File: src/rtl/cpu_types_pkg.sv
// cpu_types_pkg: shared word, memory-state and arbiter-state types
package cpu_types_pkg;
  typedef logic [31:0] word_t;
  typedef enum logic [1:0] {FREE, BUSY, ACCESS, ERROR} ramstate_t;
  typedef enum logic [1:0] {IDLE, GNT_I, GNT_D} arb_state_t;
endpackage

File: src/rtl/arb_timer.sv
// arb_timer: counts enabled cycles and flags the TIMEOUT-th one
module arb_timer #(
  parameter int TIMEOUT = 31
) (
  input  logic CLK,
  input  logic RST,
  input  logic clear,
  input  logic enable,
  output logic expired
);
  localparam int W = $clog2(TIMEOUT + 1);
  logic [W-1:0] count;
  always_ff @(posedge CLK or posedge RST)
    if (RST) count <= '0;
    else count <= clear ? '0 : enable ? count + W'(1) : count;
  assign expired = enable && count == W'(TIMEOUT - 1);
endmodule

File: src/rtl/mem_arbiter.sv
// mem_arbiter: shares one memory port between instruction and data requesters.
// Define MEM_ARBITER_RR_EN for round-robin on contention; otherwise data has fixed priority.
module mem_arbiter
  import cpu_types_pkg::*;
#(
  parameter int    TIMEOUT = 31,
  parameter word_t BADWORD = 32'hBAD1BAD1
) (
  input  logic      CLK,
  input  logic      RST,
  input  logic      iREN,
  input  word_t     iaddr,
  output logic      iwait,
  output word_t     iload,
  input  logic      dREN,
  input  logic      dWEN,
  input  word_t     daddr,
  input  word_t     dstore,
  output logic      dwait,
  output word_t     dload,
  output logic      ramREN,
  output logic      ramWEN,
  output word_t     ramaddr,
  output word_t     ramstore,
  input  word_t     ramload,
  input  ramstate_t ramstate,
  output logic      err
);
  arb_state_t state;
  word_t addr_r, store_r, rdata;
  logic wen_r, dreq, pick_d, gnt, req_g, acc, expired, done, fin;
  assign dreq = dREN | dWEN;
`ifdef MEM_ARBITER_RR_EN
  logic last_d;
  assign pick_d = dreq && !(iREN && last_d);
  always_ff @(posedge CLK or posedge RST)
    if (RST) last_d <= 1'b0;
    else if (done) last_d <= state == GNT_D;
`else
  assign pick_d = dreq;
`endif
  assign gnt = state != IDLE;
  assign req_g = state == GNT_D ? dreq : state == GNT_I && iREN;
  assign acc = ramstate == ACCESS;
  assign done = req_g && (acc || expired);
  // a grant ends on completion, timeout, or the owner withdrawing its request
  assign fin = gnt && (!req_g || acc || expired);
  arb_timer #(.TIMEOUT(TIMEOUT)) u_timer (
    .CLK(CLK),
    .RST(RST),
    .clear(!gnt || fin),
    .enable(gnt && !acc),
    .expired(expired)
  );
  assign rdata = expired ? BADWORD : wen_r ? '0 : ramload;
  assign iload = done && state == GNT_I ? rdata : '0;
  assign dload = done && state == GNT_D ? rdata : '0;
  assign iwait = iREN && !(done && state == GNT_I);
  assign dwait = dreq && !(done && state == GNT_D);
  assign ramREN = gnt && !wen_r;
  assign ramWEN = gnt && wen_r;
  assign ramaddr = addr_r;
  assign ramstore = store_r;
  always_ff @(posedge CLK or posedge RST)
    if (RST) begin
      state <= IDLE;
      addr_r <= '0;
      store_r <= '0;
      wen_r <= 1'b0;
      err <= 1'b0;
    end else begin
      err <= err || (done && expired);
      if (!gnt) begin
        state <= pick_d ? GNT_D : iREN ? GNT_I : IDLE;
        addr_r <= pick_d ? daddr : iaddr;
        store_r <= pick_d ? dstore : '0;
        wen_r <= pick_d && dWEN;
      end else if (fin) state <= IDLE;
    end
endmodule

File: config.mk
export PLATFORM = ihp-sg13g2
export DESIGN_NAME = mem_arbiter
export DESIGN_NICKNAME = d
export VERILOG_FILES = /design/src/rtl/cpu_types_pkg.sv /design/src/rtl/arb_timer.sv /design/src/rtl/mem_arbiter.sv
export SDC_FILE = /design/constraint.sdc
export NUM_CORES = 1
export LEC_CHECK = 0
export ABC_AREA = 1
export BUFFER_PORTS_ARGS = -buffer_cell sg13g2_buf_4
export CAP_MARGIN = 0
export CORE_MARGIN = 20
export CORE_UTILIZATION = 49
export DETAILED_ROUTE_END_ITERATION = 6
export PLACE_DENSITY = 0.88
export SKIP_LAST_GASP = 1
export SLEW_MARGIN = 20
export SYNTH_ARGS = -nofsm -noshare
export SYNTH_HDL_FRONTEND = slang
export SYNTH_SLANG_ARGS = --single-unit
File: constraint.sdc
create_clock -name CLK -period 2.4 [get_ports CLK]
set_input_delay 0.12 -clock CLK [delete_from_list [all_inputs] [get_ports CLK]]
set_output_delay 0.12 -clock CLK [all_outputs]
set_load 0.005 [all_outputs]
==> results.md, run 1 <==
* Number of setup violations in the final report at 0
* Data arrival time of the worst path at 2.54 ns
* Avg Synthesized Cell Area at roughly 15 µm²
* Maximum buffer depth of the clock tree at 2
* Core Footprint at 0.0142 mm²
* Antenna violations before repair at 0
* Quantity of gates resized following cts at 0
* Synth Register Bits at 73
* # port buffers at 267
* Crit path kind: reg2reg
* Synthesized net count at 628
* Pin slew with the least headroom to its limit at 0.371 ns
* Leakage component of the power at 257 nW
* Total congestion overflow after global routing at 0
* Final cycle utilization of the critical path at 97.1%
* Well-Tap Cells at 0
* Die outline area at approximately 0.026 mm²
* Dominant register cell in the synthesized netlist: sg13g2_dfrbpq_1
* Worst slack, placed at 0.751 ns
* Clock-pin slew of the registers on the worst-case setup and hold paths at 0.04 ns
* Max-fanout violation count at 1
* Buffers inserted during post-CTS setup optimization at 0
* Vias after detailed routing at 5798
* Max Clock Freq at roughly 430 MHz
* Largest voltage drop on the vdd net at 0.00561 V
* Global-route Metal4 utilization at 3.58%
* DR iter-0 viols at ~720
* Die Span X at 161 µm
* Global placement routability congestion at roughly 0.64
* # nets final at 1028
* Wire length of the first global-routing pass at roughly 48000 µm
* Inserted Clock Buffers at 17
* Source-to-sink clock delay at the later pin of the worst-skew pair at 0.34 ns
* Number of vias per cell after detailed routing at 6.46
* Class of the worst hold path: in2reg
* Number of cell rows at 31
* FF-to-FF setup slack at 0.07 ns
* Number of nets with antenna violations after routing at 0
* Post-Route Utilization at slightly above 90%
* Vias in the first global route at 5638
* Metal3 GRT Util at roughly 25%
* Total GRT Usage at 17.0%
* Clk sinks at 73
* Clock skew at 0.00542 ns
* Detailed placement HPWL at 19800 µm
* Finished Layout Cells at about 900
* Distinct cells, synth at 21
* Sequential area share after synthesis at 49.5%
* Number of cells in the design after placement at 781
* Setup slack after layout at slightly below 0.07 ns
* Final Critical Period at 2.33 ns
* Antenna Diode Count at 0
* Average routed wire per standard cell at a little under 40 µm
* Clock tree from TritonCTS: done
* P&R area growth vs syn at 81.0%
* Share of final-layout standard cells stronger than drive strength 1 at 39.6%
* H-tree levels at 4
* Yosys warning count at 1
* CTS root buffer: sg13g2_buf_4
* Crit. End Element: flip-flop
* Max-slew headroom at 85.2%
* PnR Total Power at 0.00613 W
* Overall routed net length at 35500 µm
* Metal2 routing resource usage after global routing at between 40% and 50%
* Overall die height at 161 µm
* Number of maximum-capacitance constraint violations at 0
* Summed instance area of the synthesized netlist at 0.00723 mm²
* Status: finished, violations left
* Ratio of total power to cell area at roughly 470 mW/mm²
* Peak fanout along the critical path at 8
* Detailed Routing Iterations Pass 1 at 4
* Pins over their slew limit at 0
* Pin count of the biggest net entering global routing at 17
* Number of DRC violations after detailed routing at 0
* Violations in the final reports: fanout limit
* Required time of the critical path at 2.61 ns
* Top Ports at ~270
* Hold Fails Final Rpt at 0
* CTS hold repair buffers at 90
* Initial core utilization at 51.0%
* Crit start category: flip-flop
* Busiest layer in global routing: Metal2
* Post-Syn Instances at approximately 490
## path summary, 6_finish.rpt
check / startpoint / endpoint / depth (start not counted)
worst min-delay path: daddr[29] / ramaddr[29]$_DFFE_PP0N_ / 3
max in group asynchronous: RST / ramaddr[18]$_DFFE_PP0N_ / 5
min in group asynchronous: RST / ramstore[15]$_DFFE_PP0N_ / 2
worst max-delay path: state[0]$_DFFE_PP0P_ / ramaddr[31]$_DFFE_PP0N_ / 9
worst min register to register: err$_DFF_PP0_ / err$_DFF_PP0_ / 1
worst max register to register: state[0]$_DFFE_PP0P_ / ramaddr[31]$_DFFE_PP0N_ / 9
## cell usage in the layout, fill, tap and decap left out, types with 3 or more instances in the layout
cell type | netlist | routed
sg13g2_a22oi_1 | 20 | 20
sg13g2_nand2_2 | 3 | 3
sg13g2_o21ai_1 | 71 | 71
sg13g2_nand2_1 | 90 | 90
sg13g2_nor2_1 | 26 | 26
sg13g2_inv_1 | 83 | 90
sg13g2_nor2b_1 | 7 | 7
sg13g2_buf_1 | 15 | 48
sg13g2_buf_4 | 2 | 268
sg13g2_nor3_1 | 5 | 5
sg13g2_nor2_2 | 3 | 3
sg13g2_dlygate4sd3_1 | 0 | 93
sg13g2_nand3_1 | 16 | 16
sg13g2_dfrbpq_1 | 73 | 73
sg13g2_nor2b_2 | 61 | 61
sg13g2_buf_8 | 6 | 16
## state kept, by name (all words and copies together), names as in the netlist
register	count
u_timer.count	5
state	2
ramstore	32
wen_r	1
ramaddr	32
err	1
## cell families after synthesis
logic type | after synthesis | share of synthesized area, %
AND/OR/NAND/NOR | 211 | 26.8
buffers and inverters | 114 | 11.1
AO/OA/AOI/OAI | 94 | 12.5
flip-flops | 73 | 49.5
XOR/XNOR | 1 | 0.201
## critical path, stage by stage, from the launching register on
cell,delay (ns)
sg13g2_dfrbpq_1,0.24
sg13g2_nor2_2,0.20
sg13g2_inv_2,0.15
sg13g2_buf_1,0.20
sg13g2_nor2_1,0.33
sg13g2_buf_1,0.24
sg13g2_buf_1,0.22
sg13g2_nand2_1,0.12
sg13g2_nand3_1,0.08
sg13g2_dlygate4sd3_1,0.42
## routing by layer
metal / share of wire (%) / wire length [µm]
Metal2: 43 / 15200
Metal3: 42 / 15000
Metal4: 15 / 5220
Metal5: 0.24 / 84
## cells in the mapped netlist, types with 2 or more instances
library cell     number  area [µm²]
sg13g2_a21o_1         2        25.4
sg13g2_a22oi_1       20         217
sg13g2_buf_1         15         109
sg13g2_buf_2          5        45.4
sg13g2_buf_4          2        29.0
sg13g2_buf_8          6         142
sg13g2_dfrbpq_1      73        3580
sg13g2_inv_1         83         452
sg13g2_inv_2          2        14.5
sg13g2_nand2_1       90         653
sg13g2_nand2_2        3        32.7
sg13g2_nand3_1       16         145
sg13g2_nor2_1        26         189
sg13g2_nor2_2         3        32.7
sg13g2_nor2b_1        7        63.5
sg13g2_nor2b_2       61         775
sg13g2_nor3_1         5        45.4
sg13g2_o21ai_1       71         644
## stage by stage
step           hold slack [ns]  cell area [µm²]  setup TNS, ns
6_report                0.0361            13100              0
4_1_cts                0.00270            13000              0
2_1_floorplan            0.219             7230              0
3_3_place_gp             0.273            11100              0
3_5_place_dp             0.285            11100              0
5_1_grt                 0.0104            13100        -0.0108
## final cells by class
class | instances | area, µm²
inverter | 86 | 477
sequential | 73 | 3580
clock inverter | 7 | 38.1
clock buffer | 17 | 392
multi-input combinational | 306 | 2850
fill | 292 | 1090
timing repair buffer | 409 | 5750
## report_power, final
part	total, W	internal (W)	switching (W)
logic	0.00253	0.00139	0.00114
registers	0.00269	0.00237	0.000316
clock network	0.000906	0.000512	0.000394
No activity file was read; power rests on OpenSTA's default activity.
==> run 2, diff against run 1 <==
--- a/config.mk
+++ b/config.mk
@@ -5,11 +5,11 @@
 export SDC_FILE = /design/constraint.sdc
 export NUM_CORES = 1
 export LEC_CHECK = 0
-export ABC_AREA = 1
+export ABC_AREA = 0
 export BUFFER_PORTS_ARGS = -buffer_cell sg13g2_buf_4
 export CAP_MARGIN = 0
 export CORE_MARGIN = 20
-export CORE_UTILIZATION = 49
+export CORE_UTILIZATION = 48
 export DETAILED_ROUTE_END_ITERATION = 6
 export PLACE_DENSITY = 0.88
 export SKIP_LAST_GASP = 1
==> constraint.sdc (replaced) <==
create_clock -name CLK -period 2.4 [get_ports CLK]
set_input_delay 0.48 -clock CLK [delete_from_list [all_inputs] [get_ports CLK]]
set_output_delay 0.48 -clock CLK [all_outputs]
set_load 0.005 [all_outputs]
==> results.md, run 2 <==
* Status: finished, violations left
* Violations in the final reports: fanout limit
* Buffers inserted during post-CTS setup optimization at 0 (unchanged)
* Crit path kind: reg2out
* Share of final-layout standard cells stronger than drive strength 1 at 43.7% (+4.1 points)
* # nets final at 793 (-23%)
* Post-detailed-placement cell area at 0.0106 mm² (-5.1%)
* Clock tree from TritonCTS: done
* Leakage component of the power at 268 nW (+4.0%)
* Overall die height at 157 µm (-2.6%)
* Largest voltage drop on the vdd net at 0.00344 V (-39%)
* Pins over their slew limit at 0 (unchanged)
* Hold Fails Final Rpt at 0 (unchanged)
* Yosys warning count at 1 (unchanged)
* Clock-pin slew of the registers on the worst-case setup and hold paths at 0.03 ns (about the same)
* Crit. End Element: output pin
* Final-layout setup total negative slack at 0 ns (unchanged)
* Synthesized net count at 490 (-22%)
* Pin count of the biggest net entering global routing at 17 (unchanged)
* Number of maximum-capacitance constraint violations at 0 (unchanged)
* Top cells by count, synth: 73 x sg13g2_dfrbpq_1, 64 x sg13g2_mux2_1, 46 x sg13g2_nor2_1
* Sequential fraction of design power at 56.3% (+12 points)
* Number of cell rows at 30 (-3.2%)
* Summed instance area of the synthesized netlist at 0.00661 mm² (-8.6%)
* Maximum buffer depth of the clock tree at 2 (unchanged)
* Overall routed net length at 21000 µm (-41%)
* Power Internal at 0.00289 W (-32%)
* Antenna Diode Count at 0 (unchanged)
* Inserted Clock Buffers at 17 (unchanged)
* PnR Total Power at 0.00355 W (-42%)
* Number of vias per cell after detailed routing at 5.43 (-16%)
* Well-Tap Cells at 0 (unchanged)
* Clock skew at 0.00444 ns (-0.000989 ns)
* Dominant register cell in the synthesized netlist: sg13g2_dfrbpq_1
* Total congestion overflow after global routing at 0 (unchanged)
* Pin slew with the least headroom to its limit at 0.357 ns (-0.0137 ns)
* Reg-to-reg startpoint: state[0]$_DFFE_PP0P_
* Max Clock Freq at 467 MHz (+8.9%)
* Wire length of the first global-routing pass at 30100 µm (-37%)
* Number of DRC violations after detailed routing at 0 (unchanged)
* Power share of the clock group at 23.4% (+8.6 points)
* Ratio of total power to cell area at 323 mW/mm² (-31%)
* Average routed wire per standard cell at 31.6 µm (-20%)
* Required time of the critical path at 1.92 ns (-0.69 ns)
* Cell area after layout at 0.0110 mm² (-16%)
* P_sw at 0.000668 W (-64%)
* Synth Register Bits at 73 (unchanged)
* Sequential area share after synthesis at 54.1% (+4.7 points)
* CTS root buffer: sg13g2_buf_4
* Combinational share of power at 20.3% (-21 points)
* Post-Syn Instances at 355 (-28%)
* Class of the worst hold path: reg2reg
* Top Ports at 268 (unchanged)
* Switching portion of total power at 18.8% (-11 points)
* Die Span X at 157 µm (-2.6%)
* Crit start category: flip-flop
* Detailed placement HPWL at 18300 µm (-7.9%)
* Top library cells by usage in the layout, fill and taps aside: 268 x sg13g2_buf_4, 73 x sg13g2_dfrbpq_1, 64 x sg13g2_mux2_1, 46 x sg13g2_nor2_1, 42 x sg13g2_inv_1
* Number of nets with antenna violations after routing at 0 (unchanged)
* Die outline area at 0.0248 mm² (-5.1%)
* Clk sinks at 73 (unchanged)
* Min-Delay Startpoint: err$_DFF_PP0_
* Final cycle utilization of the critical path at 89.1% (-8.0 points)
* Most common cell in the synthesized netlist: sg13g2_dfrbpq_1
* Initial core utilization at 49.8% (-1.3 points)
* Core Footprint at 0.0133 mm² (-6.3%)
* # port buffers at 267 (unchanged)
* Data arrival time of the worst path at 1.66 ns (-0.88 ns)
* DR iter-0 viols at 170 (-76%)
* Leading cell type in the layout, fill and taps excluded: sg13g2_buf_4
* Quantity of gates resized following cts at 0 (unchanged)
* P&R area growth vs syn at 66.4%
* Source-to-sink clock delay at the later pin of the worst-skew pair at 0.33 ns (about the same)
* Vias after detailed routing at 3597 (-38%)
* H-tree levels at 4 (unchanged)
* Distinct cells, synth at 29 (+38%)
* Max-slew headroom at 85.8% (+0.54 points)
* Total GRT Usage at 11.3% (-5.7 points)
* Antenna violations before repair at 0 (unchanged)
* Launching instance or port of the critical path: state[0]$_DFFE_PP0P_
* CTS hold repair buffers at 0 (-100%)
* Final Critical Period at 2.14 ns (-0.191 ns)
* RSZ-0062 raised after global routing: false
* Vias in the first global route at 3886 (-31%)
* Global placement routability congestion at 0.631 (-1.2%)
* Post-synthesis cell type with the largest combined area: sg13g2_dfrbpq_1
* Peak fanout along the critical path at 8 (unchanged)
* Number of setup violations in the final report at 0 (unchanged)
* Detailed Routing Iterations Pass 1 at 4 (unchanged)
* Top cell type's share of synthesized area at 54.1% (+4.7 points)
* Max-fanout violation count at 1 (unchanged)
* Avg Synthesized Cell Area at 18.6 µm² (+27%)
* Biggest area contributors in the synthesized netlist: sg13g2_dfrbpq_1 54%, sg13g2_mux2_1 18%, sg13g2_a22oi_1 5.4%, sg13g2_nor2_1 5.1%, sg13g2_and2_1 4.0%
run 2: cell families (layout without fill, tap and decap cells):
| kind of cell | count (synthesis) | in the layout | share of synthesized area (%) |
|---|---|---|---|
| buffers and inverters | 59 | 367 | 6.15 |
| AO/OA/AOI/OAI | 60 | 60 | 9.18 |
| flip-flops | 73 | 73 | 54.1 |
| XOR/XNOR | 3 | 3 | 0.659 |
| multiplexers | 64 | 64 | 17.6 |
| AND/OR/NAND/NOR | 96 | 96 | 12.3 |
run 2: path summary, 6_finish.rpt:
| path | end | slack [ns] | depth (start not counted) |
|---|---|---|---|
| worst max-delay path | iload[21] | 0.26 | 5 |
| worst min-delay path | err$_DFF_PP0_ | 0.30 | 2 |
| worst max register to register | ramstore[28]$_DFFE_PP0N_ | 0.94 | 7 |
| worst min register to register | err$_DFF_PP0_ | 0.30 | 2 |
| max in group asynchronous | ramstore[16]$_DFFE_PP0N_ | 1.41 | 4 |
| min in group asynchronous | ramstore[31]$_DFFE_PP0N_ | 0.50 | 2 |
run 2: power groups by stage:
stage                     clock, W  combinational [W]  sequential (W)
after floorplan                  0           0.000243         0.00200
after global placement           0           0.000706         0.00201
after detailed placement         0           0.000726         0.00201
after CTS                 0.000841           0.000727         0.00200
after global routing      0.000882           0.000775         0.00202
final                     0.000830           0.000723         0.00200
run 2: per-layer routing:
| metal | track usage, % | wire length, µm | up-vias |
|---|---|---|---|
| Metal5 | 0 | 0 | - |
| Metal4 | 0 | 268 | 0 |
| Metal3 | 19.0 | 10200 | 46 |
| Metal2 | 27.0 | 10400 | 1671 |
| Metal1 | - | - | 1880 |
run 2: worst max-delay path, cell delays in order (launching register included):
cell and delay (ns):
sg13g2_dfrbpq_1 0.25, sg13g2_nand3b_1 0.28, sg13g2_nor3_1 0.37, sg13g2_buf_1 0.22, sg13g2_and2_1 0.13, sg13g2_buf_4 0.09
run 2: per-stage QoR:
step	util (%)	hold slack, ns	setup WS (ns)	cells
finish	82.8	0.301	0.260	663
global route	82.8	0.310	0.112	663
CTS	82.8	0.305	0.272	663
detailed placement	79.6	0.295	0.343	639
global placement	79.6	0.276	0.408	639
floorplan	-	0.267	0.441	355
run 2: cell type report:
type                       count  area, µm²
inverter                      35        191
sequential                    73       3580
timing repair buffer         308       4180
clock inverter                 7       38.1
multi-input combinational    223       2630
clock buffer                  17        392
fill                         467       2280
==> run 3, diff against run 2 <==
--- a/config.mk
+++ b/config.mk
@@ -11,7 +11,7 @@
 export CORE_MARGIN = 20
 export CORE_UTILIZATION = 48
 export DETAILED_ROUTE_END_ITERATION = 6
-export PLACE_DENSITY = 0.88
+export PLACE_DENSITY = 0.91
 export SKIP_LAST_GASP = 1
 export SLEW_MARGIN = 20
 export SYNTH_ARGS = -nofsm -noshare
==> results.md, run 3 (synthesis results as in run 2) <==
* Hold Fails Final Rpt at 0 (unchanged)
* Die outline area at 0.0248 mm² (unchanged)
* Max-slew headroom at 85.4% (-0.34 points)
* Maximum buffer depth of the clock tree at 2 (unchanged)
* Max-fanout violation count at 1 (unchanged)
* Top library cells by usage in the layout, fill and taps aside: 268 x sg13g2_buf_4, 73 x sg13g2_dfrbpq_1, 64 x sg13g2_mux2_1, 46 x sg13g2_nor2_1
* Crit. End Element: output pin
* Clock-pin slew of the registers on the worst-case setup and hold paths at 0.03 ns (about the same)
* Top Ports at 268 (unchanged)
* Final Critical Period at 2.07 ns (-0.0651 ns)
* Wire length of the first global-routing pass at 30000 µm (-0.19%)
* DR iter-0 viols at 126 (-26%)
* Final-layout setup total negative slack at 0 ns (unchanged)
* Peak fanout along the critical path at 8 (unchanged)
* Vias after detailed routing at 3655 (+1.6%)
* CTS hold repair buffers at 0 (unchanged)
* Die Span X at 157 µm (unchanged)
* Finished Layout Cells at 665 (+0.30%)
* Quantity of gates resized following cts at 0 (unchanged)
* Well-Tap Cells at 0 (unchanged)
* Cell area after layout at 0.0110 mm² (+0.12%)
* Total GRT Usage at 11.3% (-0.029 points)
* Source-to-sink clock delay at the later pin of the worst-skew pair at 0.32 ns (about the same)
* Combinational share of power at 20.3% (about the same)
* Pins over their slew limit at 0 (unchanged)
* Crit path kind: reg2out
* Ratio of total power to cell area at 322 mW/mm² (-0.33%)
* Power share of the clock group at 23.3% (about the same)
* Number of setup violations in the final report at 0 (unchanged)
* Power Internal at 0.00289 W (about the same)
* Pin slew with the least headroom to its limit at 0.366 ns (+0.00843 ns)
* Share of final-layout standard cells stronger than drive strength 1 at 43.5% (-0.28 points)
* Largest voltage drop on the vdd net at 0.00591 V (+72%)
* Number of maximum-capacitance constraint violations at 0 (unchanged)
* Post-detailed-placement cell area at 0.0106 mm² (+0.12%)
* Class of the worst hold path: reg2reg
* Inserted Clock Buffers at 17 (unchanged)
* Leading cell type in the layout, fill and taps excluded: sg13g2_buf_4
* Crit start category: flip-flop
* Initial core utilization at 49.8% (unchanged)
* Number of nets with antenna violations after routing at 0 (unchanged)
* Clock skew at 0.00326 ns (-0.00118 ns)
* Overall routed net length at 21000 µm (about the same)
* # port buffers at 267 (unchanged)
* Antenna violations before repair at 0 (unchanged)
* Antenna Diode Count at 0 (unchanged)
* Total congestion overflow after global routing at 0 (unchanged)
* Global placement routability congestion at 0.620 (-1.8%)
* Detail Route Metal4 WL at 682 µm (+150%)
* Clock tree from TritonCTS: done
* PnR Total Power at 0.00355 W (-0.21%)
* P&R area growth vs syn at 66.6%
* Number of DRC violations after detailed routing at 0 (unchanged)
* Switching portion of total power at 18.6% (-0.16 points)
* Required time of the critical path at 1.92 ns (about the same)
* Average routed wire per standard cell at 31.5 µm (-0.31%)
* Vias in the first global route at 3800 (-2.2%)
* Status: finished, violations left
* Metal3 layer wire length in the routed design at 9420 µm (-8.1%)
* Overall die height at 157 µm (unchanged)
* CTS root buffer: sg13g2_buf_4
* Detailed Routing Iterations Pass 1 at 4 (unchanged)
* Data arrival time of the worst path at 1.59 ns (-0.07 ns)
* Final cycle utilization of the critical path at 86.4% (-2.7 points)
* RSZ-0062 raised after global routing: false
* Max Clock Freq at 482 MHz (+3.1%)
* Number of cell rows at 30 (unchanged)
* Leakage component of the power at 265 nW (-0.98%)
* Detailed placement HPWL at 18400 µm (+0.68%)
* Core Footprint at 0.0133 mm² (unchanged)
* Post-route Metal2 wirelength at 10900 µm (+4.0%)
* Buffers inserted during post-CTS setup optimization at 0 (unchanged)
* Violations in the final reports: fanout limit
* Pin count of the biggest net entering global routing at 17 (unchanged)
* Clk sinks at 73 (unchanged)
* H-tree levels at 4 (unchanged)
* Number of vias per cell after detailed routing at 5.50 (+1.3%)
* P_sw at 0.000661 W (-1.0%)
* Sequential fraction of design power at 56.4% (about the same)
* # nets final at 795 (+0.25%)
* Number of cells in the design after placement at 641 (+0.31%)
[run 3: path summary, 6_finish.rpt]
check / from / end / slack, ns / cells past startpoint
min: err$_DFF_PP0_ / err$_DFF_PP0_ / 0.30 / 2
max in group asynchronous: RST / ramaddr[31]$_DFFE_PP0N_ / 1.28 / 5
max reg2reg: state[0]$_DFFE_PP0P_ / ramstore[23]$_DFFE_PP0N_ / 0.90 / 7
max: u_timer.count[1]$_DFF_PP0_ / iload[29] / 0.33 / 7
min in group asynchronous: RST / u_timer.count[2]$_DFF_PP0_ / 0.62 / 3
min reg2reg: err$_DFF_PP0_ / err$_DFF_PP0_ / 0.30 / 2
[run 3: metal layers]
| metal | global-route usage, % | part of all wire (%) | vias to the layer above |
|---|---|---|---|
| Metal5 | 0 | 0 | - |
| Metal4 | 0.131 | 3.3 | 0 |
| Metal3 | 17.5 | 45 | 98 |
| Metal2 | 28.8 | 52 | 1683 |
| Metal1 | - | - | 1874 |
[run 3: area by class of cell]
cell class	instances	area (µm²)
clock buffer	17	392
fill	476	2270
inverter	35	191
multi-input combinational	223	2630
timing repair buffer	310	4190
clock inverter	7	38.1
sequential	73	3580
[run 3: power groups by stage]
stage                     logic [W]  registers (W)  clock network (W)
after floorplan            0.000243        0.00200                  0
after global placement     0.000703        0.00201                  0
after detailed placement   0.000725        0.00201                  0
after CTS                  0.000727        0.00200           0.000844
after global routing       0.000773        0.00202           0.000891
final                      0.000720        0.00200           0.000828
[run 3: metrics by stage]
step	hold slack, ns	util [%]	setup WS, ns
global route	0.295	82.9	0.173
global placement	0.280	79.7	0.484
CTS	0.298	82.9	0.326
floorplan	0.267	-	0.441
finish	0.297	82.9	0.326
detailed placement	0.288	79.7	0.379
[run 3: worst max-delay path: stages, from the launching register on]
cell and delay (ns):
sg13g2_dfrbpq_1 0.22, sg13g2_and3_1 0.17, sg13g2_and4_1 0.26, sg13g2_buf_1 0.15, sg13g2_buf_1 0.17, sg13g2_a21oi_1 0.08, sg13g2_nor2_1 0.10, sg13g2_buf_4 0.12
